==> src/rtl/memory_reader.sv <==
// memory_reader: sequential playback reader for the sample memory.
// Walks addresses 0..DEPTH-1 (wrapping) and keeps a two-entry prefetch
// buffer topped up so the serializer always finds a word waiting.
module memory_reader #(
  parameter int DEPTH      = 62500,
  parameter int ADDR_W     = 16,
  parameter int DATA_W     = 16,
  parameter int RD_LATENCY = 2
) (
  input  logic              clock,
  input  logic              reset,
  input  logic              enable,
  input  logic              restart,
  output logic [ADDR_W-1:0] mem_address,
  output logic              mem_rd_en,
  input  logic [DATA_W-1:0] mem_rdata,
  output logic [DATA_W-1:0] ser_data,
  output logic              ser_valid,
  input  logic              ser_ready,
  output logic              wrap,
  output logic              underrun
);

  typedef enum logic [1:0] {S_IDLE, S_FETCH, S_FULL} state_t;

  localparam logic [ADDR_W-1:0] LAST_ADDR = ADDR_W'(DEPTH - 1);

  state_t              st, nxt_st;
  // vld_pipe[0] tracks the read on the bus this cycle; vld_pipe[RD_LATENCY]
  // marks the cycle its data is on mem_rdata.
  logic [RD_LATENCY:0] vld_pipe;
  logic [ADDR_W-1:0]   nxt_addr;
  logic [DATA_W-1:0]   tail_q;
  logic [1:0]          cnt;
  logic [3:0]          inflight, occ;
  logic                issue, push, pop;

  assign push      = vld_pipe[RD_LATENCY];
  assign ser_valid = (cnt != 2'd0);
  assign pop       = ser_ready & ser_valid;
  // st is FETCH exactly in the cycle a registered read is on the bus
  assign mem_rd_en = (st == S_FETCH);

  // Occupancy = buffered words + reads still in the pipeline (pre-pop)
  always_comb begin
    inflight = '0;
    for (int i = 0; i <= RD_LATENCY; i++) inflight = inflight + 4'(vld_pipe[i]);
    occ = inflight + {2'b00, cnt};
  end

  // State register
  always_ff @(posedge clock or negedge reset) begin
    if (!reset) st <= S_IDLE;
    else        st <= nxt_st;
  end

  // Next state: re-derived every cycle from enable and occupancy
  always_comb begin
    nxt_st = S_IDLE;
    if (!restart && enable) nxt_st = (occ < 4'd2) ? S_FETCH : S_FULL;
  end

  // Output decode: a read is issued whenever we are heading into FETCH
  always_comb begin
    issue = (nxt_st == S_FETCH);
  end

  // Address generation and wrap pulse
  always_ff @(posedge clock or negedge reset) begin
    if (!reset) begin
      nxt_addr    <= '0;
      mem_address <= '0;
      wrap        <= 1'b0;
    end else if (restart) begin
      nxt_addr <= '0;
      wrap     <= 1'b0;
    end else begin
      wrap <= issue && (nxt_addr == LAST_ADDR);
      if (issue) begin
        mem_address <= nxt_addr;
        nxt_addr    <= (nxt_addr == LAST_ADDR) ? '0 : nxt_addr + 1'b1;
      end
    end
  end

  // In-flight valid shift pipeline; restart discards everything in flight
  always_ff @(posedge clock or negedge reset) begin
    if (!reset)        vld_pipe <= '0;
    else if (restart)  vld_pipe <= '0;
    else               vld_pipe <= {vld_pipe[RD_LATENCY-1:0], issue};
  end

  // Two-entry FIFO: ser_data is the registered head so it holds when empty
  always_ff @(posedge clock or negedge reset) begin
    if (!reset) begin
      cnt      <= '0;
      ser_data <= '0;
      tail_q   <= '0;
    end else if (restart) begin
      cnt <= '0;
    end else if (push && pop) begin
      if (cnt == 2'd1) ser_data <= mem_rdata;
      else begin
        ser_data <= tail_q;
        tail_q   <= mem_rdata;
      end
    end else if (push) begin
      if (cnt == 2'd0) ser_data <= mem_rdata;
      else             tail_q   <= mem_rdata;
      cnt <= cnt + 2'd1;
    end else if (pop) begin
      if (cnt == 2'd2) ser_data <= tail_q;
      cnt <= cnt - 2'd1;
    end
  end

  // Sticky underrun: serializer asked while nothing was waiting
  always_ff @(posedge clock or negedge reset) begin
    if (!reset) underrun <= 1'b0;
    else        underrun <= underrun | (ser_ready & ~ser_valid);
  end

endmodule

==> config.mk <==
export PLATFORM = asap7
export DESIGN_NAME = memory_reader
export DESIGN_NICKNAME = d
export VERILOG_FILES = /design/src/rtl/memory_reader.sv
export SDC_FILE = /design/constraint.sdc
export NUM_CORES = 1
export LEC_CHECK = 0
export BUFFER_PORTS_ARGS = -buffer_cell BUFx3_ASAP7_75t_R
export CORE_UTILIZATION = 35
export CORNER = TC
export DETAILED_ROUTE_END_ITERATION = 12
export PLACE_DENSITY_LB_ADDON = 0.15
export SLEW_MARGIN = 5
export SYNTH_ARGS = -nofsm -noshare
export SYNTH_HDL_FRONTEND = slang
export SYNTH_SLANG_ARGS = --single-unit
==> constraint.sdc <==
# times in ps, capacitances in fF
create_clock -name clock -period 765 [get_ports clock]
set_clock_uncertainty 5 [all_clocks]
set_input_delay 114.75 -clock clock [delete_from_list [all_inputs] [get_ports clock]]
set_output_delay 114.75 -clock clock [all_outputs]
set_load 10 [all_outputs]
# Word level (Yosys, flattened, before mapping)
# Cells that the tools add are included.
# totals
register_bits	73
out_inout_bits	36
input_bits	21
elab_cells	66
# op_classes
bitwise_logic	5
n_reduce_logical	15
mux	21
eq_ne	9
n_addsub	6
order_cmp	1
# ops
op	count
16-bit two-way mux	13
16-bit by 1-bit adder with 16-bit output (second input constant)	1
16-bit equality test (second input constant)	1
2-bit two-way mux	6
3-bit nonzero test	3
4-bit AND reduction	2
2-bit by 1-bit equality test with 1-bit output (second input constant)	3
2-bit != test (second input constant)	3
2-bit nonzero test	3
3-bit by 2-bit adder with 4-bit output	1
4-bit by 2-bit less-than comparator with 1-bit output (second input constant)	1
2-bit AND reduction	2
2-bit by 1-bit adder with 3-bit output	1
1-bit logical AND	3
3-bit two-way mux	1
3-bit by 1-bit != test with 1-bit output (second input constant)	1
1-bit by 1-bit adder with 2-bit output	1
2-bit by 1-bit adder with 2-bit output (second input constant)	1
1-bit bitwise AND	2
2-bit equality test (second input constant)	1
2-bit logical NOT	1
1-bit inverter	2
2-bit by 1-bit subtractor with 2-bit output (second input constant)	1
1-bit logical NOT	1
2 further kinds	2

# Logic depth before layout (Yosys ltp)
# Gate-level depths: netlist (run 1).
# logic_depth
ltp_word	9
ltp_mapped	9

# Worst setup path after synthesis (run 1)
# Ideal clock, no wire load.
# synth_path
path_type	register to register
startpoint	reg nxt_addr[1]
endpoint	reg nxt_addr[9]
n_path_buf	1
path_stages_with_launch	7
period_less_slack_ps	306.8
path_slack_ps	458.2
arrival_time_ps	283.2
cell_sequence	DFFASRHQNx1 > OR5x1 > BUFx3 > OR3x1 > OR4x1 > XOR2x2 > AND2x4
# synth_via
elab_chain_cells	4
elab_cells_between_ends	5
cone_classes	add/sub: 1; eq/ne: 1; mux: 3
# synth_lines
element	line	rtl
start: declaration	32	logic [ADDR_W-1:0] nxt_addr;
start signal: assignment	81	nxt_addr <= (nxt_addr == LAST_ADDR) ? '0 : nxt_addr + 1'b1;
16-bit by 1-bit adder with 16-bit output or 16-bit equality test (tied branches)	81	
16-bit two-way mux *	81	
16-bit two-way mux *	79	if (issue) begin
16-bit two-way mux *	74	end else if (restart) begin
# Every way passes the cells marked *; elsewhere a longest branch is shown, timed or not. The select of a mux whose other input is x is not followed.
# A chain may end at the register's enable or synchronous reset.

# Worst setup path after layout (run 1)
# layout_path
startpoint	reg cnt[0]
endpoint	reg nxt_addr[14]
# layout_via
elab_chain_cells	6
# layout_lines
element	line	rtl
start: declaration	34	logic [1:0] cnt;
start signal: assignment	110	cnt <= cnt + 2'd1;
start signal: assignment	113	cnt <= cnt - 2'd1;
3-bit by 2-bit adder with 4-bit output	48	occ = inflight + {2'b00, cnt};
4-bit by 2-bit less-than comparator with 1-bit output	60	if (!restart && enable) nxt_st = (occ < 4'd2) ? S_FETCH : S_FULL;
2-bit two-way mux (2 in series)	60	
2-bit by 1-bit equality test with 1-bit output	65	issue = (nxt_st == S_FETCH);
2-bit nonzero test (no source line)	n/a	
# Every way passes these cells.

==> metrics, run 1 <==
status completed; wire per inst 1.77 um; CTS hold repair buffers 0; NetSw 0.000102 W; final WL 1030 um; Final Net Count 507; P_int 0.000173 W; Rel. slew slack 27.3%; final setup fails 0; die area 209 sq um; Clk Latency, worst-skew pair 63 ps; Inserted Clock Buffers 9; critical setup path kind flop to flop; Antenna Nets Post-Route 0; Crit. End Element flop; P&R area growth vs syn 19.4%; clock root cell BUFx4; max-cap violations 0; dpl cells 565; Clk pin slew, worst setup/hold paths 22 ps; register area share after synthesis 50.2%; Hold WS 50.5 ps; DRT Pass-1 Iters 4; most frequent cells in the layout DFFASRHQNx1, TIEHIx1, BUFx3, INVx1, OA21x2; worst path arrival time 433 ps; Total Power 0.000275 W; worst slack at placement 318 ps; drc violations 0; number of gates resized after cts 0; number of synthesized register bits 72; Power Density 4230 nW/um^2; Max VDD drop 959 uV; gpl congestion 0.520; Layout Cells excl Fill 581; Sw Share 37.1%; clk buf depth 2; clock sink count 72; Post-CTS Setup Inserts 0; DP HPWL 694 um; RSZ-0062 raised after global routing false; vias in the first global route 3378; Tmin final 394 ps; core box area 151 sq um; total grt overflow 0; fin. max-slew vios 0; final worst setup slack 371 ps; GR Util All Layers 6.21%; cell count after synthesis 370; row count 45; cell area after synthesis 54.4 sq um; synth unique cells 32; Logic pwr share 31.9%; FILL cells 819; Initial Utilization 36.0%; Leak Pwr 46.5 nW; CP Launch Type flop; share of cells above drive strength 1 31.0%; Flop pwr share 38.8%; measured slew at the worst slew-check pin 233 ps; Critical Path RT 805 ps; post-synthesis average cell area 0.147 sq um; Iter 0 DRT Violations 104; type of the worst min-delay path flop to flop; fmax 2.54 GHz; global-route wire length before repair 1650 um; Port Buffers 56; CTS tree done; total number of vias 3660; via density per instance 6.30; io pins 57; Die Wd 14.5 um; Hold Vio Cnt, Final 0; largest net degree at the start of global routing 73; Ys Warns 1; H-tree Lvls 3; antenna cells 0; height of the chip 14.5 um; setup TNS 0 ps; clock power share 29.3%; Tcrit/Tclk final 51.5%; crit path max fanout 33
==> through the flow <==
stage                     utilization, %  cell area [sq um]
final                               43.0               64.9
after global routing                43.0               64.9
after CTS                           43.0               64.9
after detailed placement            41.8               63.0
after global placement              41.8               63.0
after floorplan                        -               57.5
==> routing by layer <==
layer | vias to the layer above | track usage [%] | routed length, um
M4 | 45 | 2.04 | 76
M3 | 161 | 11.6 | 486
M6 | 0 | 0 | 0
M2 | 2065 | 13.9 | 417
M1 | 1389 | - | -
M5 | 0 | 3.12 | 48
M7 | - | 0 | 0
==> synth_stat cells <==
cell	number	area, sq um
INVx1	51	2.23
AND2x4	1	0.146
BUFx6f	2	0.292
NAND2x1	27	2.36
OR3x1	17	1.49
OR2x2	21	1.84
OAI21x1	8	0.933
NAND2x2	2	0.292
AND2x2	9	0.787
DFFASRHQNx1	72	27.3
OA21x2	34	3.47
BUFx2	16	1.17
AND3x1	2	0.175
XNOR2x2	3	0.481
AO21x1	24	2.10
OAI22x1	3	0.437
AOI211x1	1	0.175
OA211x2	4	0.467
AND3x4	1	0.204
BUFx12f	1	0.262
OR4x1	7	0.714
AND4x1	4	0.408
TIEHIx1	1	0.0437
AND5x1	2	0.233
AO32x1	1	0.117
AO221x1	16	2.33
XOR2x2	3	0.481
AOI21x1	5	0.583
OR5x1	2	0.233
BUFx3	4	0.350
NOR2x1	25	2.19
INVx4	1	0.0875
==> final timing paths <==
check                      slack, ps  cells after the start     start              to
max in group asynchronous        620                      1     reset  mem_address[9]
max                              371                      6    cnt[0]    nxt_addr[14]
min in group asynchronous         82                      1     reset  mem_address[2]
min                               50                      1  underrun        underrun
min reg2reg                       50                      1  underrun        underrun
max reg2reg                      371                      6    cnt[0]    nxt_addr[14]
==> state kept, by name (all words and copies together) (netlist names) <==
| name | count |
|---|---|
| nxt_addr | 16 |
| vld_pipe | 2 |
| wrap | 1 |
| ser_data | 16 |
| underrun | 1 |
| st | 2 |
| mem_address | 16 |
| cnt | 2 |
| tail_q | 16 |
==> final cells by class <==
cell class | instances | area (sq um) | area share, %
Multi-Input combinational cell | 222 | 22.6 | 34.9
Sequential cell | 72 | 27.3 | 42.1
Tie cell | 72 | 3.15 | 4.85
Timing Repair Buffer | 57 | 4.99 | 7.68
Clock inverter | 1 | 0.0875 | 0.135
Tap cell | 90 | 2.62 | 4.04
Inverter | 52 | 2.32 | 3.57
Clock buffer | 15 | 1.79 | 2.76
==> power by group through the flow <==
stage / Combinational, W / Sequential (W) / Clock [W]
after detailed placement: 0.0000881 / 0.000109 / 0
final: 0.0000876 / 0.000106 / 0.0000806
after global routing: 0.0000910 / 0.000107 / 0.0000861
after CTS: 0.0000884 / 0.000106 / 0.0000823
after floorplan: 0.0000675 / 0.000108 / 0
after global placement: 0.0000879 / 0.000109 / 0
==> logic make-up (layout without fill, tap and decap cells) <==
logic type	after synthesis	count (layout)	share of synthesized area [%]
other	1	72	0.0805
and+or+nand+nor	120	120	20.4
AOI/OAI and AO/OA	96	96	19.5
buffers and inverters	75	125	8.07
xor gates and xnor gates	6	6	1.77
DFF	72	72	50.2
==> worst max-delay path, cell delays in order, from the launching register on <==
cell	delay, ps
DFFASRHQNx1	91
OA211x2	60
OAI21x1	51
OR2x2	53
INVx4	37
AOI21x1	36
AND3x1	32
No activity file was read; power rests on OpenSTA's default activity.
==> run 2, diff against run 1 <==
==> constraint.sdc (replaced) <==
# times in ps, capacitances in fF
create_clock -name clock -period 340 [get_ports clock]
set_clock_uncertainty 5 [all_clocks]
set_input_delay 51 -clock clock [delete_from_list [all_inputs] [get_ports clock]]
set_output_delay 51 -clock clock [all_outputs]
set_load 10 [all_outputs]
==> metrics, run 2 (synthesized netlist as in run 1, its figures left out) <==
antenna cells 0; NetSw 0.000236 W; Post-CTS Setup Inserts 0; setup TNS 0 ps; row count 45; height of the chip 14.5 um; DRT Pass-1 Iters 4; share of cells above drive strength 1 34.7%; fin. max-slew vios 0; io pins 57; worst path arrival time 357 ps; drc violations 0; Clk pin slew, worst setup/hold paths 23 ps; global-route wire length before repair 1690 um; Port Buffers 56; P&R area growth vs syn 23.4%; Antenna Nets Post-Route 0; Logic pwr share 33.0%; CP Launch Type flop; Buf/Inv on CP 2; wire length on M4 73 um; clock power share 28.6%; Sw Share 38.1%; critical setup path kind flop to flop; Critical Path Max Stage Delay 82 ps; Hold Vio Cnt, Final 0; vias in the first global route 3510; Critical Path RT 382 ps; Final Cell Area 67.1 sq um; final setup fails 0; wire per inst 1.69 um; kind of cell adding the most delay to the critical path compound AO/OA/AOI/OAI gates; WL M2 416 um; final WL 1030 um; M3 wire len 487 um; RSZ-0062 raised after global routing false; Power Density 9240 nW/um^2; core box area 151 sq um; via density per instance 6.14; Initial Utilization 36.0%; worst reg2reg startpoint vld_pipe[2]; most frequent cells in the layout DFFASRHQNx1, TIEHIx1, BUFx3, INVx1, OA21x2; clock root cell BUFx4; Cell Chain, Critical Path OA211x2, OAI21x1, OR2x2, INVx4, BUFx6f, NAND2x2, OA21x2; Inserted Clock Buffers 9; DP HPWL 691 um; GR Util All Layers 6.28%; type of the worst min-delay path input port to flop; Critical-path top delay cell DFFASRHQNx1; gpl congestion 0.533; measured slew at the worst slew-check pin 234 ps; P_int 0.000384 W; clk buf depth 2; top layer in use M5; clock sink count 72; max-cap violations 0; total grt overflow 0; Iter 0 DRT Violations 134; H-tree Lvls 3; largest net degree at the start of global routing 73; Rel. slew slack 26.9%; Flop pwr share 38.4%; Final Net Count 535; die area 209 sq um; placed instance area 64.0 sq um; Die Wd 14.5 um; crit path max fanout 19; status completed; total number of vias 3739; CTS tree done; Clk Latency, worst-skew pair 63 ps; Hold Crit Start ser_ready; Tcrit/Tclk final 92.8%; CP Launch Point vld_pipe[2]; Tmin final 315 ps; Leak Pwr 49.5 nW; FILL cells 807; fmax 3.17 GHz; Crit. End Element flop; Max VDD drop 2050 uV; Total Power 0.000620 W
-- run 2: worst min-delay path: cells and delay by family --
| family | cells | cell delay (ps) |
|---|---|---|
| AOI/OAI and AO/OA | 1 | 10 |
| buffers and inverters | 2 | 32 |
-- run 2: area by class of cell --
| class | count | area, sq um | area share, % |
|---|---|---|---|
| well taps | 90 | 2.62 | 3.91 |
| inverters | 52 | 2.32 | 3.46 |
| tie cells | 72 | 3.15 | 4.69 |
| repair buffers | 85 | 7.25 | 10.8 |
| flip-flops and latches | 72 | 27.3 | 40.7 |
| clock inverters | 3 | 0.277 | 0.413 |
| clock buffers | 13 | 1.55 | 2.30 |
| multi-input cells | 222 | 22.6 | 33.7 |
-- run 2: what timing repair did --
action / CTS / global route
endpoints found under the hold margin: 17 / 0
hold buffers: 17 / 0
gates resized for setup: 0 / 0
-- run 2: stage by stage --
stage	worst slack, ps	std cells	hold WS [ps]	utilization (%)
floorplan	33.2	441	24.8	-
global placement	36.3	576	50.9	42.4
detailed placement	32.7	576	52.0	42.4
CTS	27.0	609	4.92	44.5
global route	14.1	609	6.26	44.5
finish	24.6	609	8.88	44.5
-- run 2: worst paths after layout --
| kind | to | slack (ps) | cells past startpoint |
|---|---|---|---|
| max | mem_address[1] | 25 | 7 |
| min | underrun | 9 | 3 |
| max reg2reg | mem_address[1] | 25 | 7 |
| min reg2reg | underrun | 51 | 1 |
| max in group asynchronous | ser_data[7] | 258 | 1 |
| min in group asynchronous | mem_address[3] | 18 | 1 |
-- run 2: metal layers --
metal | track usage [%] | vias up
M1 | - | 1445
M2 | 14.4 | 2091
M3 | 11.6 | 153
M4 | 2.11 | 50
M5 | 2.89 | 0
M6 | 0 | 0
M7 | 0 | -
-- run 2: power groups by stage --
stage	clock network (W)	registers (W)	logic [W]
CTS	0.000183	0.000238	0.000206
finish	0.000177	0.000238	0.000204
global placement	0	0.000244	0.000202
global route	0.000189	0.000239	0.000213
detailed placement	0	0.000244	0.000202
floorplan	0	0.000243	0.000152
==> run 3, diff against run 2 <==
--- a/config.mk
+++ b/config.mk
@@ -10,6 +10,7 @@
 export CORNER = TC
 export DETAILED_ROUTE_END_ITERATION = 12
 export PLACE_DENSITY_LB_ADDON = 0.15
+export RECOVER_POWER = 25
 export SLEW_MARGIN = 5
 export SYNTH_ARGS = -nofsm -noshare
 export SYNTH_HDL_FRONTEND = slang
==> metrics, run 3 (synthesized netlist as in run 1, its figures left out) <==
status complete, but fails checks; violated checks slew limit; total number of vias 3739; fmax 3.17 GHz; Clk pin slew, worst setup/hold paths 23 ps; row count 45; Initial Utilization 36.0%; final WL 1030 um; Critical-path top delay cell DFFASRHQNx1; clk buf depth 2; DRT Pass-1 Iters 4; total grt overflow 0; Critical Path Max Stage Delay 82 ps; area of the multi-input gates 22.6 sq um; Die Wd 14.5 um; FF/Latch Area 27.3 sq um; Total Power 0.000620 W; Inserted Clock Buffers 9; clock root cell BUFx4; Most Crowded Layer GR M2; fin. max-slew vios 73; CTS tree done; CTS hold repair buffers 17; io pins 57; Max VDD drop 2050 uV; worst path arrival time 357 ps; critical setup path kind flop to flop; Power Density 9240 nW/um^2; Rel. slew slack -3.31%; share of cells above drive strength 1 34.7%; wire length on M4 73 um; gpl congestion 0.533; M3 wire len 487 um; clock sink count 72; wire per inst 1.69 um; DP HPWL 691 um; antenna cells 0; drc violations 0; final setup fails 0; M4 Usage GRT 2.11%; Leak Pwr 49.5 nW; max-cap violations 0; die area 209 sq um; setup TNS 0 ps; height of the chip 14.5 um; Post-CTS Setup Inserts 0; Iter 0 DRT Violations 134; Port Buffers 56; Critical Path RT 382 ps; RSZ-0062 raised after global routing false; core box area 151 sq um; Clk Latency, worst-skew pair 63 ps; CP Launch Type flop; vias in the first global route 3510; Final Net Count 535; type of the worst min-delay path input port to flop; crit path max fanout 19; H-tree Lvls 3; Crit. End Element flop; WL M2 416 um; P&R area growth vs syn 23.4%; most frequent cells in the layout DFFASRHQNx1, TIEHIx1, BUFx3, INVx1, OA21x2; kind of cell adding the most delay to the critical path compound AO/OA/AOI/OAI gates; Tcrit/Tclk final 92.8%; M3 Use GR 11.6%; largest net degree at the start of global routing 73; number of gates resized after cts 0; global-route wire length before repair 1690 um; Hold Vio Cnt, Final 0; Tmin final 315 ps; Buf/Inv on CP 2; FILL cells 808; Cell Chain, Critical Path OA211x2, OAI21x1, OR2x2, INVx4, BUFx6f, NAND2x2, OA21x2; M2 Usage GRT 14.4%; Antenna Nets Post-Route 0; measured slew at the worst slew-check pin 331 ps; GR Util All Layers 6.28%; via density per instance 6.14
[run 3: cell count changes in the layout (fill, tap and decap cells not counted)]
| cell | before | now |
|---|---|---|
| BUFx2 | 18 | 19 |
| BUFx3 | 67 | 66 |
[run 3: report_power, final]
group	internal (W)	total [W]	switching, W
clock	0.0000867	0.000177	0.0000906
combinational	0.0000687	0.000204	0.000135
sequential	0.000228	0.000238	0.00000989
[run 3: final timing paths]
path	from	end	slack (ps)	depth (start not counted)
worst min-delay path	ser_ready	underrun	9	3
max in group asynchronous	reset	ser_data[7]	217	1
worst max-delay path	vld_pipe[2]	mem_address[1]	25	7
min in group asynchronous	reset	mem_address[3]	50	1
worst max register to register	vld_pipe[2]	mem_address[1]	25	7
worst min register to register	underrun	underrun	51	1
[run 3: worst reg2reg max path, stage delays in order (launching register included)]
cell and delay, ps:
DFFASRHQNx1 82, OA211x2 53, OAI21x1 16, OR2x2 36, INVx4 29, BUFx6f 34
NAND2x2 21, OA21x2 22
[run 3: per-stage QoR]
step                cell area, sq um  instances  utilization (%)  setup WS [ps]  hold WS, ps
floorplan                       57.5        441                -           33.2         24.8
global placement                64.0        576             42.4           36.3         50.9
detailed placement              64.0        576             42.4           32.7         52.0
CTS                             67.1        609             44.5           27.0         4.92
global route                    67.1        609             44.5           14.1         6.26
finish                          67.1        609             44.5           24.6         8.88
[run 3: layout make-up]
class	count	share of cell area, %
clock buffers	13	2.30
clock inverters	3	0.413
inverters	52	3.46
multi-input cells	222	33.8
flip-flops and latches	72	40.7
well taps	90	3.91
tie cells	72	4.69
repair buffers	85	10.8
[run 3: routing by layer]
metal  part of all wire (%)  vias up
M1                        -     1445
M2                       40     2091
M7                        0        -
M3                       47      153
M5                      5.0        0
M4                      7.1       50
M6                        0        0
